[config.mk]
export PLATFORM = asap7
export DESIGN_NAME = alu_op_sequencer
export DESIGN_NICKNAME = d
export VERILOG_FILES = /design/src/rtl/alu_op_sequencer.sv
export SDC_FILE = /design/constraint.sdc
export NUM_CORES = 1
export LEC_CHECK = 0
export ABC_AREA = 1
export BUFFER_PORTS_ARGS = -buffer_cell BUFx2_ASAP7_75t_R
export CORE_UTILIZATION = 61
export CORNER = WC
export CTS_CLUSTER_DIAMETER = 40
export DETAILED_ROUTE_END_ITERATION = 10
export PLACE_DENSITY = 0.95
export SLEW_MARGIN = 20
export SYNTH_ARGS = -nofsm -noshare
export SYNTH_HDL_FRONTEND = slang
export SYNTH_SLANG_ARGS = --single-unit
[constraint.sdc]
# times in ps, capacitances in fF
create_clock -name clk -period 990 [get_ports clk]
set_input_delay 99 -clock clk [delete_from_list [all_inputs] [get_ports clk]]
set_output_delay 99 -clock clk [all_outputs]
set_load 0.5 [all_outputs]
[src/rtl/alu_op_sequencer.sv]
// Self-test initiator for the small ALU: drives one op, waits for it to
// settle, checks the result against a locally computed golden value.
module alu_op_sequencer #(
  parameter int WIDTH         = 3,
  parameter int SETTLE_CYCLES = 2,
  parameter int CNT_WIDTH     = 8
) (
  input  logic                 clk,
  input  logic                 resetn,
  input  logic                 req_valid,
  output logic                 req_ready,
  input  logic [1:0]           req_ins,
  input  logic [WIDTH-1:0]     req_a,
  input  logic [WIDTH-1:0]     req_b,
  output logic [1:0]           alu_ins,
  output logic [WIDTH-1:0]     alu_a,
  output logic [WIDTH-1:0]     alu_b,
  input  logic [WIDTH-1:0]     alu_s,
  input  logic                 alu_ov,
  input  logic                 alu_cout,
  output logic                 rsp_valid,
  input  logic                 rsp_ready,
  output logic [WIDTH-1:0]     rsp_s,
  output logic                 rsp_ov,
  output logic                 rsp_cout,
  output logic                 rsp_mismatch,
  output logic [CNT_WIDTH-1:0] pass_count,
  output logic [CNT_WIDTH-1:0] fail_count
);

  localparam int SW =
    (SETTLE_CYCLES > 1) ? $clog2(SETTLE_CYCLES) : 1;
  localparam logic [SW-1:0] LAST = SW'(SETTLE_CYCLES - 1);
  localparam logic [CNT_WIDTH-1:0] CMAX = {CNT_WIDTH{1'b1}};

  typedef enum logic [1:0] {
    IDLE,
    DRIVE,
    RESPOND
  } state_e;

  state_e            state_q;
  logic [SW-1:0]     cnt_q;
  logic [1:0]        ins_q;
  logic [WIDTH-1:0]  a_q;
  logic [WIDTH-1:0]  b_q;
  logic [WIDTH-1:0]  gs_q;
  logic              gov_q;
  logic              gc_q;
  logic [WIDTH-1:0]  rs_q;
  logic              rov_q;
  logic              rc_q;
  logic              rmm_q;
  logic [CNT_WIDTH-1:0] pass_q;
  logic [CNT_WIDTH-1:0] fail_q;

  logic              sub_d;
  logic [WIDTH-1:0]  opb_d;
  logic [WIDTH:0]    sum_d;
  logic [WIDTH-1:0]  gs_d;
  logic              gov_d;
  logic              gc_d;
  logic              mm_d;

  // Golden result for the request currently on the input port
  always_comb begin
    sub_d = (req_ins == 2'b01);
    opb_d = sub_d ? ~req_b : req_b;
    sum_d = {1'b0, req_a} + {1'b0, opb_d}
          + {{WIDTH{1'b0}}, sub_d};
    gs_d  = sum_d[WIDTH-1:0];
    gc_d  = sum_d[WIDTH];
    gov_d = (req_a[WIDTH-1] == opb_d[WIDTH-1])
         && (sum_d[WIDTH-1] != req_a[WIDTH-1]);
    if (req_ins[1]) begin
      gs_d  = req_ins[0] ? (req_a | req_b)
                         : (req_a & req_b);
      gc_d  = 1'b0;
      gov_d = 1'b0;
    end
  end

  // Compare the live ALU outputs against the stored golden triple
  always_comb begin
    mm_d = ({alu_s, alu_ov, alu_cout}
         != {gs_q, gov_q, gc_q});
  end

  // Sequencer FSM with registered operand and response outputs
  always_ff @(posedge clk) begin
    if (!resetn) begin
      state_q <= IDLE;
      cnt_q   <= '0;
      ins_q   <= '0;
      a_q     <= '0;
      b_q     <= '0;
      gs_q    <= '0;
      gov_q   <= 1'b0;
      gc_q    <= 1'b0;
      rs_q    <= '0;
      rov_q   <= 1'b0;
      rc_q    <= 1'b0;
      rmm_q   <= 1'b0;
      pass_q  <= '0;
      fail_q  <= '0;
    end else begin
      unique case (state_q)
        IDLE: begin
          if (req_valid) begin
            ins_q   <= req_ins;
            a_q     <= req_a;
            b_q     <= req_b;
            gs_q    <= gs_d;
            gov_q   <= gov_d;
            gc_q    <= gc_d;
            cnt_q   <= '0;
            state_q <= DRIVE;
          end
        end
        DRIVE: begin
          cnt_q <= cnt_q + 1'b1;
          if (cnt_q == LAST) begin
            rs_q    <= alu_s;
            rov_q   <= alu_ov;
            rc_q    <= alu_cout;
            rmm_q   <= mm_d;
            state_q <= RESPOND;
            if (mm_d) begin
              if (fail_q != CMAX) fail_q <= fail_q + 1'b1;
            end else begin
              if (pass_q != CMAX) pass_q <= pass_q + 1'b1;
            end
          end
        end
        RESPOND: begin
          if (rsp_ready) state_q <= IDLE;
        end
        default: state_q <= IDLE;
      endcase
    end
  end

  assign req_ready    = (state_q == IDLE);
  assign rsp_valid    = (state_q == RESPOND);
  assign alu_ins      = ins_q;
  assign alu_a        = a_q;
  assign alu_b        = b_q;
  assign rsp_s        = rs_q;
  assign rsp_ov       = rov_q;
  assign rsp_cout     = rc_q;
  assign rsp_mismatch = rmm_q;
  assign pass_count   = pass_q;
  assign fail_count   = fail_q;

endmodule

==> results_dict.tcl, run 1 <==
set metrics [dict create \
    status "finished clean" \
    grt_use_m4_pct 3.58 \
    cp_slowest_stage_delay_ps 118 \
    arrival_ps 475 \
    dieHeight_um 9.58 \
    cts_buffers 5 \
    critPathRequiredTime_ps 1051 \
    core_area_um2 54.7 \
    rsz0062_at_grt "false" \
    postCtsSetupRepairBufs 0 \
    avgSynthCellArea_um2 0.135 \
    diodes 0 \
    cts_tree "built" \
    synth_nets 278 \
    cts_root_buf "BUFx2" \
    clk_pin_slew_ps 58 \
    r2r_start "state_q[1]" \
    clock_latency_ps 81 \
    hp-start "alu_s[0]" \
    start_util_pct 64.0 \
    clock.fmax_ghz 2.41 \
    critPathKind "flip-flop to flip-flop" \
    hold_violations 0 \
    die-area_um2 91.7 \
    dr.pass1.iters 2 \
    cts.sinks 38 \
    port_buffers 48 \
    drive_gt1_share_pct 43.5 \
    worst_slew_pin_slew_ps 184 \
    grt_busiest_layer "M3" \
    dp_hpwl_um 420 \
    synthArstFlopShare_pct 0 \
    vias_per_cell 6.29 \
    skew_ps 7.96 \
    hold_class "primary input to flip-flop" \
    drc_errors 0 \
    final_antenna_net_count 0 \
    yosys_register_bits 38 \
    gr-total-overflow 0 \
    power_leakage_nw 502 \
    grt_use_total_pct 7.98 \
    grt_max_degree 20 \
    period_needed_ps 414 \
    grt_pass1_vias 2236 \
    routed_wl_um 532 \
    vias 2277 \
    worstPathMaxFanout 15 \
    syn_inst 260 \
    powerDensity_nw_per_um2 2020 \
    grt_use_m3_pct 16.5 \
    worstPathCellList "AND3x1, INVx1, AO21x1, AOI21x1" \
    ys_warn_count 1 \
    setup_tns_ps 0 \
    crit_start "state_q[1]" \
    max_slew_margin_pct 42.6 \
    io_pins 49 \
    hold_buffers 0 \
    gp_congestion 0.529 \
    cts.path.max_buffers 2 \
    ys.flop_type "DFFHQNx1" \
    startpoint_type "flip-flop" \
    grt_pass1_wl_um 931 \
    synthToLayoutAreaGrowth_pct 14.9 \
    timing.final.crit_share_pct 41.8 \
    crit_path_end_kind "flip-flop" \
    htreeDepth 2 \
    setup_viol 0 \
    maxSlewViolCount 0 \
    maxCapViolCount 0 \
    crit_slowest_cell "AND3x1" \
    routedWlPerCell_um 1.47 \
    peakVddDrop_mv 0.740 \
    nets 325 \
    drt-initial-drc-count 27 \
    cts_resized 0 \
    power_mw 0.0811 \
    synth_area_um2 35.0 \
    m2_usage_pct 15.4 \
    n_fill_cell 282 \
    yosysUniqueCellTypes 36 \
    ys_seq_area_share_pct 31.7 \
    rows 27 \
    die_x_um 9.58 \
]
-- power by group --
part | switching, mW | internal, mW
Combinational | 0.00705 | 0.00642
Clock | 0.0122 | 0.0167
Sequential | 0.000750 | 0.0375
-- final cells by class --
type	instances	area [um^2]	share of cell area [%]
clock buffers	8	1.12	2.79
inverters	52	2.67	6.64
multi-input cells	161	20.2	50.2
flip-flops and latches	38	11.1	27.6
well taps	54	1.57	3.92
repair buffers	49	3.57	8.88
-- metrics by stage --
| stage | cells | cell area (um^2) | utilization, % | hold slack, ps | setup slack [ps] |
|---|---|---|---|---|---|
| after floorplan | 260 | 35.0 | - | 76.4 | 610 |
| after global placement | 354 | 39.1 | 71.4 | 78.8 | 560 |
| after detailed placement | 354 | 39.1 | 71.4 | 79.3 | 552 |
| after CTS | 362 | 40.2 | 73.5 | 45.5 | 580 |
| after global routing | 362 | 40.2 | 73.5 | 37.8 | 562 |
| final | 362 | 40.2 | 73.5 | 47.7 | 576 |
-- registers in the layout (all words and copies together), names as in the netlist --
name and cells:
gc_q 1, pass_count 8, alu_ins 2, fail_count 8
rsp_s 3, rsp_ov 1, rsp_cout 1, rsp_mismatch 1
alu_b 3, gov_q 1, alu_a 3, state_q 2
cnt_q 1, gs_q 3
-- cell usage after synthesis (4+ instances only) --
master	n	area, um^2
NOR2x1	12	1.05
AO21x1	7	0.612
INVx1	40	1.75
BUFx2	5	0.365
INVx2	6	0.350
NAND3x1	15	2.41
OA21x2	29	2.96
XOR2x2	16	2.57
NAND2x1	11	0.962
NOR2x2	4	0.583
AOI21x1	21	2.45
OAI21x1	16	1.87
AND3x1	5	0.437
DFFHQNx1	38	11.1
-- cells by family after synthesis --
logic type,Yosys count,synth area share (%)
compound gates,79,24.9
flops,38,31.7
simple gates,61,23.1
xor+xnor,18,8.33
fa+ha+maj,3,1.33
buf+inv,61,10.7
-- layer usage --
layer  wire [um]  up-vias
M3           264       94
M6             0        0
M2           197     1232
M7             0        -
M5            26        0
M4            44       32
M1             -      919
-- worst max-delay path, delay by kind of cell (launching register included) --
kind / cells / cell delay (ps)
simple gates: 1 / 118
flops: 1 / 115
buf+inv: 1 / 86
compound gates: 2 / 73
-- path summary, 6_finish.rpt --
kind                   end  slack, ps  depth (start not counted)
max                gs_q[2]        576                          4
min               rsp_s[0]         48                          2
max reg2reg        gs_q[2]        576                          4
min reg2reg  fail_count[7]         77                          1
-- layout by cell type, fill, tap and decap left out, types with 4 or more instances in the layout --
master,count
NOR2x2,4
AND3x1,5
XOR2x2,16
NOR2x1,12
DFFHQNx1,38
NAND2x1,11
INVx1,40
NAND3x1,15
INVx2,6
AOI21x1,21
BUFx2,54
OA21x2,29
OAI21x1,16
AO21x1,7
Note: power is estimated with default switching activity, not from simulation.
==> inputs of run 2 (changes only) <==
Settings changed: CORE_UTILIZATION 61 to 57, PLACE_DENSITY 0.95 to 0.93.
Clock period 990 ps to 400 ps, I/O delays scaled along.
==> results_dict.tcl, run 2 (synthesis gave the netlist of run 1 again) <==
set metrics [dict create \
    status "finished clean" \
    grt_use_total_pct 7.62 \
    port_buffers 48 \
    dp_hpwl_um 444 \
    fin_cells 380 \
    cts.sinks 38 \
    hold_ws_ps 4.80 \
    grt_pass1_vias 2342 \
    cp_slowest_stage_delay_ps 99 \
    diodes 0 \
    die_x_um 9.84 \
    cts.path.max_buffers 2 \
    maxCapViolCount 0 \
    clock_latency_ps 79 \
    drive_gt1_share_pct 46.3 \
    critPathRequiredTime_ps 457 \
    setup_viol 0 \
    final_common_cell "BUFx2" \
    vias_per_cell 6.05 \
    setup_tns_ps 0 \
    dr.pass1.iters 2 \
    max_slew_margin_pct 50.3 \
    rows 28 \
    gp_congestion 0.549 \
    routedWlPerCell_um 1.46 \
    timing.final.crit_share_pct 91.5 \
    io_pins 49 \
    final_cell_mix "69 x BUFx2, 40 x INVx1, 38 x DFFHQNx1, 29 x OA21x2, 21 x AOI21x1" \
    arrival_ps 423 \
    skew_ps 8.98 \
    drt-initial-drc-count 22 \
    rrSetupSlack_ps 34 \
    cts_tree "built" \
    cts_resized 0 \
    grt_max_degree 18 \
    final_util_pct 69.9 \
    hold_class "primary input to flip-flop" \
    routed_wl_um 553 \
    core_area_um2 58.8 \
    cts_root_buf "BUFx2" \
    synthToLayoutAreaGrowth_pct 17.4 \
    worstPathCellList "INVx2, AND3x4, INVx4, AOI21x1, BUFx3, NAND3x1, AOI21x1" \
    final_antenna_net_count 0 \
    vias 2300 \
    period_needed_ps 366 \
    peakVddDrop_mv 1.43 \
    start_util_pct 59.5 \
    htreeDepth 2 \
    drc_errors 0 \
    gr-total-overflow 0 \
    clk_pin_slew_ps 52 \
    startpoint_type "flip-flop" \
    worst_slew_pin_slew_ps 159 \
    clock.fmax_ghz 2.73 \
    crit_top_cell "AOI21x1" \
    powerDensity_nw_per_um2 4440 \
    dp.cells 360 \
    dieHeight_um 9.84 \
    cts_buffers 5 \
    crit_slowest_cell "DFFHQNx1" \
    grt_pass1_wl_um 979 \
    maxSlewViolCount 0 \
    hold_violations 0 \
    die-area_um2 96.7 \
    critPathKind "flip-flop to flip-flop" \
    rsz0062_at_grt "false" \
    power_leakage_nw 512 \
    nets 341 \
    crit_path_end_kind "flip-flop" \
    worstPathMaxFanout 9 \
]
[run 2: cell types whose count changed in the layout (fill, tap and decap cells not counted), sizes merged]
cell  delta
BUF     +16
[run 2: layer usage]
metal / track usage [%] / vias to the layer above / routed length (um)
M3: 16.7 / 85 / 291
M2: 14.8 / 1234 / 199
M4: 2.50 / 31 / 34
M7: 0 / - / 0
M1: - / 950 / -
M6: 0 / 0 / 0
M5: 2.91 / 0 / 28
[run 2: repair_timing]
item                       CTS  global route
setup buffers                0             0
setup endpoints to repair    0             0
hold endpoints to repair    11             1
hold buffers                11             1
[run 2: final timing paths]
kind / startpoint / depth (start not counted) / to
max: state_q[0] / 7 / fail_count[0]
min: req_ins[1] / 4 / gs_q[2]
max reg2reg: state_q[0] / 7 / fail_count[0]
min reg2reg: fail_count[7] / 1 / fail_count[7]
[run 2: cell type report]
class / instances / area, um^2
multi-input cells: 161 / 20.2
fillers: 300 / 17.7
repair buffers: 65 / 4.77
well taps: 56 / 1.63
inverters: 52 / 2.67
flip-flops and latches: 38 / 11.1
clock buffers: 8 / 0.758
[run 2: through the flow]
stage	instance area (um^2)	setup slack (ps)	total power, mW
final	41.1	34.1	0.183
after global routing	41.1	22.2	0.188
after CTS	41.0	36.5	0.183
after detailed placement	39.5	38.8	0.133
after global placement	39.5	43.2	0.133
after floorplan	35.0	59.7	0.126
[run 2: power by group]
part | total [mW] | leakage, nW | internal, mW | switching (mW)
Sequential | 0.0948 | 99.3 | 0.0929 | 0.00183
Combinational | 0.0360 | 401 | 0.0176 | 0.0180
Clock | 0.0517 | 11.8 | 0.0236 | 0.0281
Total | 0.183 | 512 | 0.134 | 0.0479
[run 2: worst max-delay path, delay by kind of cell (launching register included)]
| family | cells | cell delay [ps] |
|---|---|---|
| AOI/OAI and AO/OA | 2 | 44 |
| buffers and inverters | 3 | 110 |
| and+or+nand+nor | 2 | 84 |
| DFF | 1 | 99 |
==> inputs of run 3 (changes only) <==
Settings changed: BUFFER_PORTS_ARGS -buffer_cell BUFx2_ASAP7_75t_R to -buffer_cell BUFx4_ASAP7_75t_R.
==> results_dict.tcl, run 3 (synthesis gave the netlist of run 1 again) <==
set metrics [dict create \
    startpoint_type "flip-flop" \
    diodes 0 \
    power_leakage_nw 572 \
    rows 28 \
    htreeDepth 2 \
    clock.fmax_ghz 2.70 \
    clk_pin_slew_ps 62 \
    cts.sinks 38 \
    worstPathCellList "NOR2x2, AND2x4, NAND2x2, NOR2x2, INVx8, NAND3x1, AOI21x1" \
    crit_top_cell "NOR2x2" \
    max_slew_margin_pct 63.4 \
    wl_m2_um 199 \
    wl_m3_um 298 \
    hold_ws_ps 4.35 \
    hold_path_end "gs_q[2]" \
    setup_tns_ps 0 \
    grt_max_degree 20 \
    wl_m4_um 40 \
    critPathRequiredTime_ps 466 \
    grt_pass1_wl_um 948 \
    r2r_cells 7 \
    rsz0062_at_grt "false" \
    status "finished clean" \
    routed_wl_um 565 \
    dieHeight_um 9.84 \
    peakVddDrop_mv 1.54 \
    drt-initial-drc-count 34 \
    crit_path_end_kind "flip-flop" \
    final_antenna_net_count 0 \
    crit_slowest_cell "DFFHQNx1" \
    cts_tree "built" \
    die-area_um2 96.7 \
    power_mw 0.179 \
    cp_slowest_stage_delay_ps 121 \
    start_util_pct 59.5 \
    powerDensity_nw_per_um2 4250 \
    grt_pass1_vias 2283 \
    skew_ps 10.1 \
    grt_use_total_pct 7.42 \
    dr.pass1.iters 3 \
    vias_per_cell 6.14 \
    cts_resized 0 \
    core_area_um2 58.8 \
    gr-total-overflow 0 \
    cp.buffers_inverters 1 \
    cts_buffers 5 \
    arrival_ps 437 \
    worst_slew_pin_slew_ps 117 \
    final_common_cell "BUFx4" \
    hold_depth 4 \
    period_needed_ps 371 \
    r2r_start "fail_count[0]" \
    timing.final.crit_share_pct 92.7 \
    port_buffers 48 \
    hold_class "primary input to flip-flop" \
    routedWlPerCell_um 1.50 \
    maxCapViolCount 0 \
    n_fill_cell 309 \
    die_x_um 9.84 \
    crit_family "simple AND/OR/NAND/NOR gates" \
    clock_latency_ps 82 \
    synthToLayoutAreaGrowth_pct 20.4 \
    io_pins 49 \
    drc_errors 0 \
    critPathKind "flip-flop to flip-flop" \
    reg2reg_to "fail_count[1]" \
    final_cell_mix "48 x BUFx4, 40 x INVx1, 38 x DFFHQNx1, 29 x OA21x2, 21 x AOI21x1" \
    rrSetupSlack_ps 29 \
    gp_congestion 0.545 \
    hold_violations 0 \
    maxSlewViolCount 0 \
    setup_viol 0 \
    cts_root_buf "BUFx2" \
    cts.path.max_buffers 2 \
    drive_gt1_share_pct 45.8 \
    worstPathMaxFanout 8 \
    hp-start "req_ins[1]" \
    dp_hpwl_um 440 \
    vias 2314 \
    nets 338 \
]
==> run 3: layer usage <==
layer	GRT usage, %	part of all wire (%)
M3	15.7	53
M6	0	0
M5	3.21	4.8
M4	2.75	7.1
M7	0	0
M2	14.5	35
==> run 3: area by class of cell <==
| cell class | count | area [um^2] | share of cell area [%] |
|---|---|---|---|
| Multi-Input combinational cell | 161 | 20.2 | 47.9 |
| Sequential cell | 38 | 11.1 | 26.3 |
| Timing Repair Buffer | 62 | 5.96 | 14.1 |
| Inverter | 52 | 2.67 | 6.33 |
| Tap cell | 56 | 1.63 | 3.87 |
| Clock buffer | 6 | 0.481 | 1.14 |
| Clock inverter | 2 | 0.146 | 0.346 |
==> run 3: how the worst max path moves through the flow <==
stage | startpoint | end | depth (start not counted) | slack [ps]
finish | fail_count[0] | fail_count[1] | 7 | 29
global route | fail_count[0] | fail_count[1] | 7 | 14
floorplan | fail_count[0] | fail_count[0] | 7 | 60
global placement | req_ins[1] | gs_q[2] | 9 | 41
detailed placement | req_ins[1] | gov_q | 8 | 35
CTS | fail_count[0] | fail_count[4] | 7 | 33
==> run 3: per-stage QoR <==
stage	utilization (%)	setup WS [ps]	cell area [um^2]	cells
after floorplan	-	59.7	35.0	260
after global placement	69.4	40.9	40.8	359
after detailed placement	69.4	35.4	40.8	359
after CTS	70.5	32.6	41.4	367
after global routing	71.7	14.0	42.2	377
final	71.7	29.2	42.2	377
==> run 3: worst register-to-register path, stage by stage (launching register included) <==
cell and delay, ps:
DFFHQNx1 121, NOR2x2 40, AND2x4 39, NAND2x2 27
NOR2x2 50, INVx8 34, NAND3x1 24, AOI21x1 21
==> run 3: repair_timing <==
action / 4_1_cts / 5_1_grt
hold endpoints to repair: 0 / 10
hold buffers: 0 / 10
setup buffers: 0 / 0
==> run 3: power breakdown <==
group / leakage, nW / total [mW] / internal (mW) / switching (mW)
Clock: 8.72 / 0.0454 / 0.0153 / 0.0301
Sequential: 99.3 / 0.0948 / 0.0929 / 0.00181
Combinational: 464 / 0.0388 / 0.0201 / 0.0182
Total: 572 / 0.179 / 0.128 / 0.0501
